<file path="src/rtl/ibex_xif_pkg.sv">
// Shared types and defaults for the eXtension-IF register-file write path.
// Latency: n/a (types and constants only).
// Backpressure: n/a.
package ibex_xif_pkg;

    // One pending XIF register-file write as held in the arbiter buffer
    typedef struct packed {
        logic        we;
        logic [4:0]  rd;
        logic [31:0] data;
    } xif_rf_wr_t;

    localparam int unsigned XifMaxOutstandingDefault = 4;

endpackage

</file>
<file path="src/rtl/ibex_xif_rf_scoreboard.sv">
// Pending-rd scoreboard: one busy bit per GPR for XIF writes not yet retired.
// Latency: set/clear visible on busy_o the cycle after the request.
// Backpressure: none; set and clear are accepted every cycle, set wins on the same rd.
module ibex_xif_rf_scoreboard (
    input  logic        clk_i,
    input  logic        rst_ni,
    input  logic        set_i,
    input  logic [4:0]  set_rd_i,
    input  logic        clr_i,
    input  logic [4:0]  clr_rd_i,
    output logic [31:0] busy_o
);
    logic [31:0] busy_q;
    logic [31:0] busy_d;
    logic [31:0] set_mask;
    logic [31:0] clr_mask;

    // Next busy vector: clear first so a same-rd set overrides it; x0 never tracked
    always_comb begin
        set_mask = set_i ? (32'd1 << set_rd_i) : 32'd0;
        clr_mask = clr_i ? (32'd1 << clr_rd_i) : 32'd0;
        busy_d   = ((busy_q & ~clr_mask) | set_mask) & ~32'd1;
    end

    // Busy register
    always_ff @(posedge clk_i) begin
        if (!rst_ni) begin
            busy_q <= '0;
        end else begin
            busy_q <= busy_d;
        end
    end

    assign busy_o = busy_q;

endmodule

</file>
<file path="src/rtl/ibex_xif_rf_wr_arbiter.sv">
// Shares the RF write port between core writeback (priority) and buffered XIF results.
// Latency: an accepted XIF result writes the RF one cycle later at the earliest.
// Backpressure: x_result_ready_o drops while the one-entry buffer is full and blocked by core writes.
module ibex_xif_rf_wr_arbiter
    import ibex_xif_pkg::*;
#(
    parameter int unsigned MaxOutstanding = XifMaxOutstandingDefault,
    parameter int unsigned StarveLimit    = 8
) (
    input  logic                                 clk_i,
    input  logic                                 rst_ni,
    input  logic                                 x_issue_accept_i,
    input  logic                                 x_issue_we_i,
    input  logic [4:0]                           x_issue_rd_i,
    output logic                                 issue_ready_o,
    input  logic                                 x_result_valid_i,
    output logic                                 x_result_ready_o,
    input  logic                                 x_result_we_i,
    input  logic [4:0]                           x_result_rd_i,
    input  logic [31:0]                          x_result_data_i,
    input  logic                                 core_rf_we_i,
    input  logic [4:0]                           core_rf_waddr_i,
    input  logic [31:0]                          core_rf_wdata_i,
    output logic                                 rf_we_o,
    output logic [4:0]                           rf_waddr_o,
    output logic [31:0]                          rf_wdata_o,
    output logic [31:0]                          rf_busy_o,
    output logic                                 stall_id_o,
    output logic [$clog2(MaxOutstanding+1)-1:0]  outstanding_o
);
    localparam int unsigned OutW  = $clog2(MaxOutstanding + 1);
    localparam int unsigned WaitW = $clog2(StarveLimit + 1);
    localparam logic [OutW-1:0]  OutMax    = OutW'(MaxOutstanding);
    localparam logic [WaitW-1:0] WaitMax   = WaitW'(StarveLimit);
    localparam logic [WaitW-1:0] WaitStall = WaitW'(StarveLimit - 1);

    logic             buf_valid_q;
    xif_rf_wr_t       buf_q;
    logic [OutW-1:0]  out_q;
    logic [WaitW-1:0] wait_q;
    logic             stall_q;

    logic drain;
    logic blocked;
    logic result_hs;
    logic grant_core;
    logic grant_buf;
    logic sb_set;
    logic sb_clr;

    // Handshake, drain and write-port mux; core writeback always wins the port
    always_comb begin
        drain            = rst_ni & buf_valid_q & ~core_rf_we_i;
        blocked          = buf_valid_q & core_rf_we_i;
        x_result_ready_o = rst_ni & (~buf_valid_q | drain);
        result_hs        = x_result_valid_i & x_result_ready_o;
        issue_ready_o    = rst_ni & (out_q < OutMax);
        grant_core       = core_rf_we_i;
        grant_buf        = drain & buf_q.we & (buf_q.rd != 5'd0);
        sb_set           = x_issue_accept_i & x_issue_we_i & (x_issue_rd_i != 5'd0);
        sb_clr           = drain & buf_q.we;
        rf_we_o          = 1'b0;
        rf_waddr_o       = '0;
        rf_wdata_o       = '0;
        if (grant_core) begin
            rf_we_o    = 1'b1;
            rf_waddr_o = core_rf_waddr_i;
            rf_wdata_o = core_rf_wdata_i;
        end else if (grant_buf) begin
            rf_we_o    = 1'b1;
            rf_waddr_o = buf_q.rd;
            rf_wdata_o = buf_q.data;
        end
    end

    // One-entry result buffer; load and drain in the same cycle keeps full throughput
    always_ff @(posedge clk_i) begin
        if (!rst_ni) begin
            buf_valid_q <= 1'b0;
            buf_q       <= '0;
        end else if (result_hs) begin
            buf_valid_q <= 1'b1;
            buf_q       <= '{we: x_result_we_i, rd: x_result_rd_i, data: x_result_data_i};
        end else if (drain) begin
            buf_valid_q <= 1'b0;
        end
    end

    // In-flight offload count: issue accept in, result handshake out, saturating
    always_ff @(posedge clk_i) begin
        if (!rst_ni) begin
            out_q <= '0;
        end else if (x_issue_accept_i && !result_hs && (out_q != OutMax)) begin
            out_q <= out_q + 1'b1;
        end else if (!x_issue_accept_i && result_hs && (out_q != '0)) begin
            out_q <= out_q - 1'b1;
        end
    end

    // Starvation tracking: count blocked cycles, stall ID until the buffer drains
    always_ff @(posedge clk_i) begin
        if (!rst_ni) begin
            wait_q  <= '0;
            stall_q <= 1'b0;
        end else begin
            if (drain) begin
                wait_q <= '0;
            end else if (blocked && (wait_q != WaitMax)) begin
                wait_q <= wait_q + 1'b1;
            end
            if (blocked && (wait_q >= WaitStall)) begin
                stall_q <= 1'b1;
            end else if (drain) begin
                stall_q <= 1'b0;
            end
        end
    end

    ibex_xif_rf_scoreboard u_scoreboard (
        .clk_i    (clk_i),
        .rst_ni   (rst_ni),
        .set_i    (sb_set),
        .set_rd_i (x_issue_rd_i),
        .clr_i    (sb_clr),
        .clr_rd_i (buf_q.rd),
        .busy_o   (rf_busy_o)
    );

    assign stall_id_o    = stall_q;
    assign outstanding_o = out_q;

    // The write port is granted to at most one source
    a_grant_onehot: assert property (@(posedge clk_i) disable iff (!rst_ni)
        $onehot0({grant_core, grant_buf}));

    // No offload to an rd that still has a pending XIF write, unless it retires this cycle
    a_no_waw: assert property (@(posedge clk_i) disable iff (!rst_ni)
        sb_set |-> (!rf_busy_o[x_issue_rd_i] || (sb_clr && (buf_q.rd == x_issue_rd_i))));

    // No result without an outstanding offload, no offload beyond the limit
    a_no_underflow: assert property (@(posedge clk_i) disable iff (!rst_ni)
        (result_hs && !x_issue_accept_i) |-> (out_q != '0));
    a_no_overflow: assert property (@(posedge clk_i) disable iff (!rst_ni)
        (x_issue_accept_i && !result_hs) |-> (out_q != OutMax));

endmodule

</file>
<file path="config.mk">
export PLATFORM = asap7
export DESIGN_NAME = ibex_xif_rf_wr_arbiter
export DESIGN_NICKNAME = d
export VERILOG_FILES = /design/src/rtl/ibex_xif_pkg.sv /design/src/rtl/ibex_xif_rf_scoreboard.sv /design/src/rtl/ibex_xif_rf_wr_arbiter.sv
export SDC_FILE = /design/constraint.sdc
export NUM_CORES = 1
export LEC_CHECK = 0
export BUFFER_PORTS_ARGS = -buffer_cell BUFx2_ASAP7_75t_R
export CAP_MARGIN = 20
export CORE_MARGIN = 1.5
export CORE_UTILIZATION = 51
export CORNER = BC
export CTS_CLUSTER_SIZE = 14
export DETAILED_ROUTE_END_ITERATION = 16
export PLACE_DENSITY_LB_ADDON = 0.12
export SETUP_SLACK_MARGIN = 30.0
export SYNTH_ARGS = -nofsm -noshare
export SYNTH_HDL_FRONTEND = slang
export SYNTH_SLANG_ARGS = --single-unit
</file>
<file path="constraint.sdc">
# times in ps, capacitances in fF
create_clock -name clk_i -period 240 [get_ports clk_i]
set_input_delay 60 -clock clk_i [delete_from_list [all_inputs] [get_ports clk_i]]
set_output_delay 60 -clock clk_i [all_outputs]
set_load 0.5 [all_outputs]
</file>
==> results.sh, run 1 <==
export IMPL_final_cell_mix="125 x BUFx2, 82 x INVx1, 77 x DFFHQNx1"
export IMPL_outcome="complete, but fails checks"
export IMPL_r2r_end="outstanding_o[1]"
export IMPL_cts_buffer_depth=2
export IMPL_yosysWarnings=1
export IMPL_yosysTopAreaCellShare=0.389
export IMPL_p_comb_frac=0.153
export IMPL_start_kind="flop"
export IMPL_pwr_share_clk=0.424
export IMPL_critPathCapture="rf_wdata_o[19]"
export IMPL_drcViolationCount=0
export IMPL_max_freq_mhz=3830
export IMPL_pre_cts_slack_ps=-2.95
export IMPL_dpl_hpwl_um=1080
export IMPL_diodes=0
export IMPL_cts_num_sinks=78
export IMPL_min_period_ps=261
export IMPL_syn_area_per_cell_um2=0.124
export IMPL_p_seq_frac=0.423
export IMPL_worstSetupPathType="reg -> out"
export IMPL_cts_tree="done"
export IMPL_core_rowCount=39
export IMPL_layout_setup_ws_ps=-21.1
export IMPL_syn_inst=471
export IMPL_yosysSeqAreaShare=0.389
export IMPL_ys_seq_elements=78
export IMPL_ys_top_cells_by_area="DFFHQNx1 39%, AND3x1 11%, AO22x2 7.2%"
export IMPL_grt_max_degree=90
export IMPL_drv_cap=0
export IMPL_period_share=1.09
export IMPL_finalClockSkew_ps=3.16
export IMPL_power_density_nw_per_um2=16400
export IMPL_irDropWorstVdd_uv=7430
export IMPL_crit_path_start="buf_valid_q"
export IMPL_die_area_um2=188
export IMPL_async_reset_ff_frac=0
export IMPL_boundaryPins=162
export IMPL_p_switching_mw=0.281
export IMPL_utilization=0.672
export IMPL_gp_congestion=0.528
export IMPL_required_ps=180
export IMPL_synth_main_ff_cell="DFFHQNx1"
export IMPL_intPower_mw=0.963
export IMPL_drt_iter0_drc=68
export IMPL_fin_nets=714
export IMPL_syn_area_um2=58.5
export IMPL_drv_slew=0
export IMPL_ff2ff_path_depth=6
export IMPL_wl_um=1420
export IMPL_postRouteAntennaNets=0
export IMPL_cts_buffers=9
export IMPL_track_usage=0.0910
export IMPL_finalSetupTns_ps=-641
export IMPL_synth_area_leader_cell="DFFHQNx1"
export IMPL_hold_class="in -> reg"
export IMPL_clk_pin_slew_worst_paths_ps=19
export IMPL_core_area_um2=113
export IMPL_maxSlewHeadroom=0.752
export IMPL_r2r_start="buf_valid_q"
export IMPL_rsz0062_at_grt="true"
export IMPL_setup_viol=38
export IMPL_timing_reg2reg_setup_slack_ps=71
export IMPL_wl_per_cell_um=2.00
export IMPL_first_pass_iters=3
export IMPL_synth_cell_types=34
export IMPL_power_leakage_nw=48.1
export IMPL_hold_violations=0
export IMPL_violations="negative setup slack"
export IMPL_die_y_um=13.7
export IMPL_fin_hold_ws_ps=23.6
export IMPL_synthesis_nets=557
export IMPL_worst_slew_pin_slew_ps=79.4
export IMPL_area_growth_pct=29.4
export IMPL_num_vias=4864
export IMPL_cts_hold_buf=0
export IMPL_clk_latency_ps=47
export IMPL_grt_pass1_vias=4634
export IMPL_vias_per_cell=6.84
export IMPL_portBuffers=160
export IMPL_die_w_um=13.7
export IMPL_p_sw_frac=0.226
export IMPL_grt_first_pass_wirelength_um=2290
export IMPL_clockRootBuffer="BUFx4"
export IMPL_gr_total_overflow=0
export IMPL_start_util=0.519
export IMPL_worstPathMaxFanout=17
export IMPL_layout_commonest_cell="BUFx2"
export IMPL_arrival_ps=201
export IMPL_drive_gt1_frac=0.452
export IMPL_cp_end_kind="output pin"
export IMPL_htreeDepth=3
metal layers:
layer,wire (um),up-vias,track usage
M7,0,-,0
M6,0,0,0
M5,106,2,0.0438
M4,154,113,0.0414
M3,606,326,0.164
M2,551,2485,0.200
M1,-,1938,-
worst max-delay path, stage by stage (launching register included):
cell,delay (ps)
DFFHQNx1,46
NOR2x2,12
AND3x4,20
OA21x2,18
BUFx12f,16
AO22x2,22
BUFx3,12
logic make-up after synthesis:
logic type,after synthesis,synth area share
DFF,78,0.389
xor gates and xnor gates,1,0.00274
and+or+nand+nor,119,0.195
buffers and inverters,118,0.114
AOI/OAI and AO/OA,154,0.298
other,1,0.000748
metrics by stage:
stage	std cells	area [um^2]	power (mW)
after floorplan	471	58.7	0.665
after detailed placement	689	71.0	0.723
after CTS	709	75.2	1.25
after global routing	711	75.7	1.28
after global placement	689	71.0	0.721
final	711	75.7	1.24
cell usage after synthesis (2+ instances only):
| cell type | instances |
|---|---|
| AND2x2 | 11 |
| AND3x1 | 72 |
| AND4x1 | 10 |
| AND5x1 | 3 |
| AND5x2 | 3 |
| AO21x1 | 40 |
| AO22x1 | 10 |
| AO22x2 | 29 |
| AO32x1 | 4 |
| AOI21x1 | 28 |
| BUFx2 | 23 |
| BUFx3 | 6 |
| BUFx6f | 5 |
| DFFHQNx1 | 78 |
| INVx1 | 82 |
| NAND2x1 | 7 |
| NOR2x1 | 5 |
| OA211x2 | 2 |
| OA21x2 | 35 |
| OAI21x1 | 2 |
| OR4x1 | 3 |
flip-flops by register name, summed over array words and instances (netlist names):
signal	cells
buf_q	38
stall_id_o	1
buf_valid_q	1
outstanding_o	3
wait_q	4
u_scoreboard.busy_o	31
what timing repair did:
item / in CTS / in global routing
pin swaps: 11 / 15
setup buffers: 3 / 2
setup endpoints to repair: 40 / 41
gates cloned: 1 / 0
resized for setup: 41 / 11
power by group through the flow:
stage	logic, mW	registers [mW]	clock network (mW)
6_report	0.190	0.526	0.528
5_1_grt	0.200	0.527	0.549
3_5_place_dp	0.178	0.545	0
4_1_cts	0.188	0.526	0.534
3_3_place_gp	0.177	0.545	0
2_1_floorplan	0.122	0.542	0
area by class of cell:
class	count	area [um^2]
clock buffers	16	3.05
fillers	598	36.9
inverters	83	3.65
multi-input cells	274	29.2
flip-flops and latches	78	22.8
well taps	78	2.27
tie cells	1	0.0437
repair buffers	181	14.7
worst min-delay path by stage:
stage,end,slack (ps),depth (start not counted),from
after floorplan,u_scoreboard.busy_o[1],45,2,u_scoreboard.busy_o[1]
after global placement,wait_q[2],48,2,wait_q[2]
after detailed placement,u_scoreboard.busy_o[1],48,2,u_scoreboard.busy_o[1]
after CTS,buf_q[31],23,2,x_result_data_i[31]
after global routing,buf_q[31],20,2,x_result_data_i[31]
final,buf_q[31],24,2,x_result_data_i[31]
No activity file was read; power rests on OpenSTA's default activity.
==> run 2, diff against run 1 <==
Settings changed: CORE_MARGIN 1.5 to 2, CORE_UTILIZATION 51 to 47.
Clock period 240 ps to 230 ps, I/O delays scaled along.
==> results.sh, run 2 (synthesis gave the netlist of run 1 again) <==
export IMPL_num_vias=4946
export IMPL_grt_first_pass_wirelength_um=2400
export IMPL_wl_um=1610
export IMPL_worstSetupPathType="reg -> out"
export IMPL_setup_viol=38
export IMPL_drcViolationCount=0
export IMPL_dpl_hpwl_um=1210
export IMPL_layout_commonest_cell="BUFx2"
export IMPL_pwr_share_clk=0.312
export IMPL_postRouteAntennaNets=0
export IMPL_finalSetupTns_ps=-932
export IMPL_min_from="x_result_we_i"
export IMPL_gp_congestion=0.565
export IMPL_intPower_mw=0.811
export IMPL_r2r_end="buf_q[10]"
export IMPL_timing_reg2reg_setup_slack_ps=44
export IMPL_utilization=0.629
export IMPL_rsz0062_at_grt="true"
export IMPL_finalClockSkew_ps=2.88
export IMPL_max_freq_mhz=3880
export IMPL_cpMaxStageDelayCell="DFFHQNx1"
export IMPL_p_switching_mw=0.288
export IMPL_track_usage=0.0812
export IMPL_largest_register_ffs=38
export IMPL_clockRootBuffer="BUFx4"
export IMPL_r2r_start="buf_valid_q"
export IMPL_cts_num_sinks=78
export IMPL_hold_class="in -> reg"
export IMPL_fill_cells=687
export IMPL_irDropWorstVdd_uv=8640
export IMPL_htreeDepth=3
export IMPL_start_util=0.489
export IMPL_required_ps=173
export IMPL_layout_setup_ws_ps=-28.0
export IMPL_core_rowCount=40
export IMPL_final_cell_mix="125 x BUFx2, 82 x INVx1, 77 x DFFHQNx1"
export IMPL_clk_pin_slew_worst_paths_ps=18
export IMPL_largest_register="buf_q"
export IMPL_power_density_nw_per_um2=14600
export IMPL_crit_buf_inv=2
export IMPL_power_leakage_nw=47.3
export IMPL_first_pass_iters=4
export IMPL_clk_latency_ps=48
export IMPL_outcome="complete, but fails checks"
export IMPL_drv_cap=0
export IMPL_hold_violations=0
export IMPL_p_seq_frac=0.500
export IMPL_die_w_um=15.2
export IMPL_holdPathEnd="buf_q[37]"
export IMPL_portBuffers=160
export IMPL_slowest_delay_ps=46
export IMPL_drv_slew=0
export IMPL_cts_buffer_depth=2
export IMPL_arrival_ps=201
export IMPL_area_growth_pct=28.6
export IMPL_wl_per_cell_um=2.23
export IMPL_path_cells="NOR2x2 -> AND3x4 -> OA21x2 -> BUFx12f -> AO22x1 -> BUFx3"
export IMPL_boundaryPins=162
export IMPL_worst_slew_pin_slew_ps=82.2
export IMPL_cts_buffers=9
export IMPL_violations="negative setup slack"
export IMPL_die_y_um=15.2
export IMPL_cts_hold_buf=0
export IMPL_worstPathMaxFanout=16
export IMPL_hold_depth=2
export IMPL_die_area_um2=230
export IMPL_start_kind="flop"
export IMPL_critPathTopFamily="flip-flops"
export IMPL_cp_end_kind="output pin"
export IMPL_grt_max_degree=90
export IMPL_fin_nets=721
export IMPL_diodes=0
export IMPL_vias_per_cell=6.87
export IMPL_core_area_um2=120
export IMPL_gr_total_overflow=0
export IMPL_ff2ff_path_depth=7
export IMPL_drt_iter0_drc=142
export IMPL_maxSlewHeadroom=0.743
export IMPL_period_share=1.12
export IMPL_drive_gt1_frac=0.455
export IMPL_cp_depth=6
export IMPL_p_comb_frac=0.189
export IMPL_p_sw_frac=0.262
export IMPL_grt_pass1_vias=4563
export IMPL_min_period_ps=258
export IMPL_cts_tree="done"
[run 2: changes by cell type in the layout (fill, tap and decap cells not counted)]
cell	before	now
BUFx3	49	55
BUFx24	3	0
BUFx4f	1	4
AO22x1	8	10
AO22x2	31	29
BUFx12	3	1
BUFx6f	5	3
BUFx8	0	2
INVx3	0	2
BUFx10	0	1
[run 2: area by class of cell]
class	count	area, um^2	area share
multi-input cells	274	29.2	0.388
flip-flops and latches	78	22.8	0.303
repair buffers	188	15.5	0.207
inverters	83	3.65	0.0485
well taps	80	2.33	0.0310
clock buffers	14	1.57	0.0209
clock inverters	2	0.146	0.00194
tie cells	1	0.0437	0.000582
[run 2: metrics by stage]
stage | power, mW | std cells | instance area [um^2] | hold slack [ps] | setup slack (ps)
4_1_cts | 1.10 | 715 | 74.5 | 19.7 | -29.3
3_3_place_gp | 0.757 | 695 | 71.4 | 47.2 | -6.49
2_1_floorplan | 0.693 | 471 | 58.7 | 45.1 | 11.8
5_1_grt | 1.13 | 720 | 75.2 | 18.5 | -36.1
6_report | 1.10 | 720 | 75.2 | 20.9 | -28.0
3_5_place_dp | 0.759 | 695 | 71.4 | 47.4 | -7.65
[run 2: routing by layer]
| metal | vias up | routed length, um | share of wire | GRT usage |
|---|---|---|---|---|
| M7 | - | 0 | 0 | 0 |
| M6 | 0 | 0 | 0 | 0 |
| M5 | 0 | 133 | 0.083 | 0.0440 |
| M4 | 101 | 202 | 0.13 | 0.0436 |
| M3 | 334 | 682 | 0.42 | 0.141 |
| M2 | 2559 | 589 | 0.37 | 0.174 |
| M1 | 1952 | - | - | - |
[run 2: repair_timing]
| item | CTS | global route |
|---|---|---|
| pin swaps | 13 | 9 |
| endpoints found under the setup margin | 41 | 41 |
| gates cloned | 1 | 2 |
| gates resized for setup | 50 | 1 |
| setup buffers | 3 | 3 |
[run 2: power groups by stage]
stage,clock network (mW),logic (mW),registers [mW]
after floorplan,0,0.128,0.566
after global placement,0,0.189,0.568
after detailed placement,0,0.191,0.568
after CTS,0.348,0.201,0.550
after global routing,0.360,0.218,0.549
final,0.343,0.207,0.549
[run 2: worst max path at each step]
| stage | from | to |
|---|---|---|
| after floorplan | core_rf_we_i | rf_wdata_o[10] |
| after global placement | rst_ni | buf_q[37] |
| after detailed placement | core_rf_we_i | rf_wdata_o[30] |
| after CTS | buf_valid_q | rf_wdata_o[0] |
| after global routing | buf_q[34] | rf_wdata_o[18] |
| final | buf_valid_q | rf_wdata_o[30] |
==> run 3, diff against run 2 <==
Settings changed: REMOVE_ABC_BUFFERS set to 1.
==> results.sh, run 3 (synthesis gave the netlist of run 1 again) <==
export IMPL_cts_tree="done"
export IMPL_hold_violations=0
export IMPL_drt_iter0_drc=145
export IMPL_start_util=0.489
export IMPL_violations="negative setup slack"
export IMPL_dpl_hpwl_um=1230
export IMPL_gp_congestion=0.538
export IMPL_critPathTopFamily="flip-flops"
export IMPL_cts_buffers=9
export IMPL_cp_end_kind="output pin"
export IMPL_min_from="x_result_data_i[18]"
export IMPL_required_ps=173
export IMPL_area_growth_pct=26.7
export IMPL_diodes=0
export IMPL_wl_m3_um=671
export IMPL_final_cell_mix="147 x BUFx2, 82 x INVx1, 77 x DFFHQNx1"
export IMPL_clk_pin_slew_worst_paths_ps=19
export IMPL_drv_cap=0
export IMPL_worstPathMaxFanout=12
export IMPL_wl_m2_um=559
export IMPL_utilization=0.620
export IMPL_worst_slew_pin_slew_ps=90.7
export IMPL_cts_num_sinks=78
export IMPL_largest_register="buf_q"
export IMPL_gr_total_overflow=0
export IMPL_clk_latency_ps=48
export IMPL_first_pass_iters=4
export IMPL_path_cells="NOR2x2 -> AND3x2 -> OA21x2 -> BUFx4f -> AO22x1 -> BUFx2"
export IMPL_core_rowCount=40
export IMPL_portBuffers=160
export IMPL_die_area_um2=230
export IMPL_arrival_ps=199
export IMPL_max_freq_mhz=3900
export IMPL_drv_slew=0
export IMPL_p_comb_frac=0.184
export IMPL_grt_first_pass_wirelength_um=2370
export IMPL_outcome="complete, but fails checks"
export IMPL_track_usage=0.0804
export IMPL_irDropWorstVdd_uv=7290
export IMPL_rsz0062_at_grt="true"
export IMPL_slowest_delay_ps=46
export IMPL_p_seq_frac=0.509
export IMPL_crit_buf_inv=2
export IMPL_maxSlewHeadroom=0.717
export IMPL_drcViolationCount=0
export IMPL_wl_per_cell_um=2.20
export IMPL_power_leakage_nw=45.9
export IMPL_grt_pass1_vias=4546
export IMPL_vias_per_cell=6.88
export IMPL_start_kind="flop"
export IMPL_intPower_mw=0.791
export IMPL_grt_max_degree=51
export IMPL_finalClockSkew_ps=2.84
export IMPL_hold_class="in -> reg"
export IMPL_fin_nets=718
export IMPL_finalPower_mw=1.08
export IMPL_power_density_nw_per_um2=14600
export IMPL_setup_viol=34
export IMPL_wl_um=1580
export IMPL_crit_path_start="buf_valid_q"
export IMPL_num_vias=4933
export IMPL_r2r_start="buf_valid_q"
export IMPL_layout_setup_ws_ps=-26.6
export IMPL_die_y_um=15.2
export IMPL_die_w_um=15.2
export IMPL_cpMaxStageDelayCell="DFFHQNx1"
export IMPL_core_area_um2=120
export IMPL_drive_gt1_frac=0.452
export IMPL_min_period_ps=257
export IMPL_layout_commonest_cell="BUFx2"
export IMPL_postRouteAntennaNets=0
export IMPL_boundaryPins=162
export IMPL_p_sw_frac=0.267
export IMPL_clockRootBuffer="BUFx4"
export IMPL_largest_register_ffs=38
export IMPL_htreeDepth=3
export IMPL_m4WireLength_um=181
export IMPL_worstSetupPathType="reg -> out"
export IMPL_cts_buffer_depth=2
export IMPL_pwr_share_clk=0.307
export IMPL_p_switching_mw=0.288
export IMPL_period_share=1.12
[run 3: timing repair]
| action | in CTS | in global routing |
|---|---|---|
| setup endpoints to repair | 40 | 41 |
| gates resized for setup | 21 | 3 |
| cloned | 1 | 0 |
| pin swaps | 0 | 1 |
| setup buffers | 1 | 2 |
| hold buffers | 0 | 0 |
[run 3: area by class of cell]
class	count	area [um^2]
Sequential cell	78	22.8
Timing Repair Buffer	185	14.6
Multi-Input combinational cell	274	29.1
Tap cell	80	2.33
Clock buffer	14	1.50
Inverter	83	3.65
Tie cell	1	0.0437
Fill cell	713	45.5
Clock inverter	2	0.146
[run 3: worst register-to-register path, stage by stage, from the launching register on]
cell and delay (ps):
DFFHQNx1 46, BUFx3 19, BUFx3 16, INVx1 13, AO21x2 28, BUFx6f 24
AND3x1 22, AO21x1 12
[run 3: through the flow]
stage,setup TNS [ps],area [um^2],setup slack (ps),cells,hold slack [ps]
floorplan,0,55.4,8.13,436,45.1
global placement,-37.0,71.6,-4.27,697,45.7
detailed placement,-51.4,71.6,-5.71,697,46.3
CTS,-850,73.7,-27.9,715,20.3
global route,-1098,74.1,-35.3,717,18.6
finish,-791,74.1,-26.6,717,21.3
[run 3: per-layer routing]
layer,vias to the layer above,global-route usage,part of all wire
M1,1946,-,-
M2,2525,0.166,0.35
M3,335,0.144,0.43
M4,127,0.0369,0.11
M5,0,0.0501,0.10
M6,0,0,0
M7,-,0,0
[run 3: path summary, 6_finish.rpt]
check | to | slack (ps) | cells past startpoint
max | rf_wdata_o[0] | -27 | 6
min | buf_q[18] | 21 | 2
max reg2reg | buf_q[2] | 43 | 7
min reg2reg | u_scoreboard.busy_o[3] | 47 | 2
[run 3: power groups by stage]
stage / logic (mW) / registers, mW / clock network [mW]
finish: 0.199 / 0.549 / 0.331
CTS: 0.195 / 0.550 / 0.335
global route: 0.208 / 0.549 / 0.350
detailed placement: 0.191 / 0.568 / 0
global placement: 0.190 / 0.568 / 0
floorplan: 0.0972 / 0.568 / 0
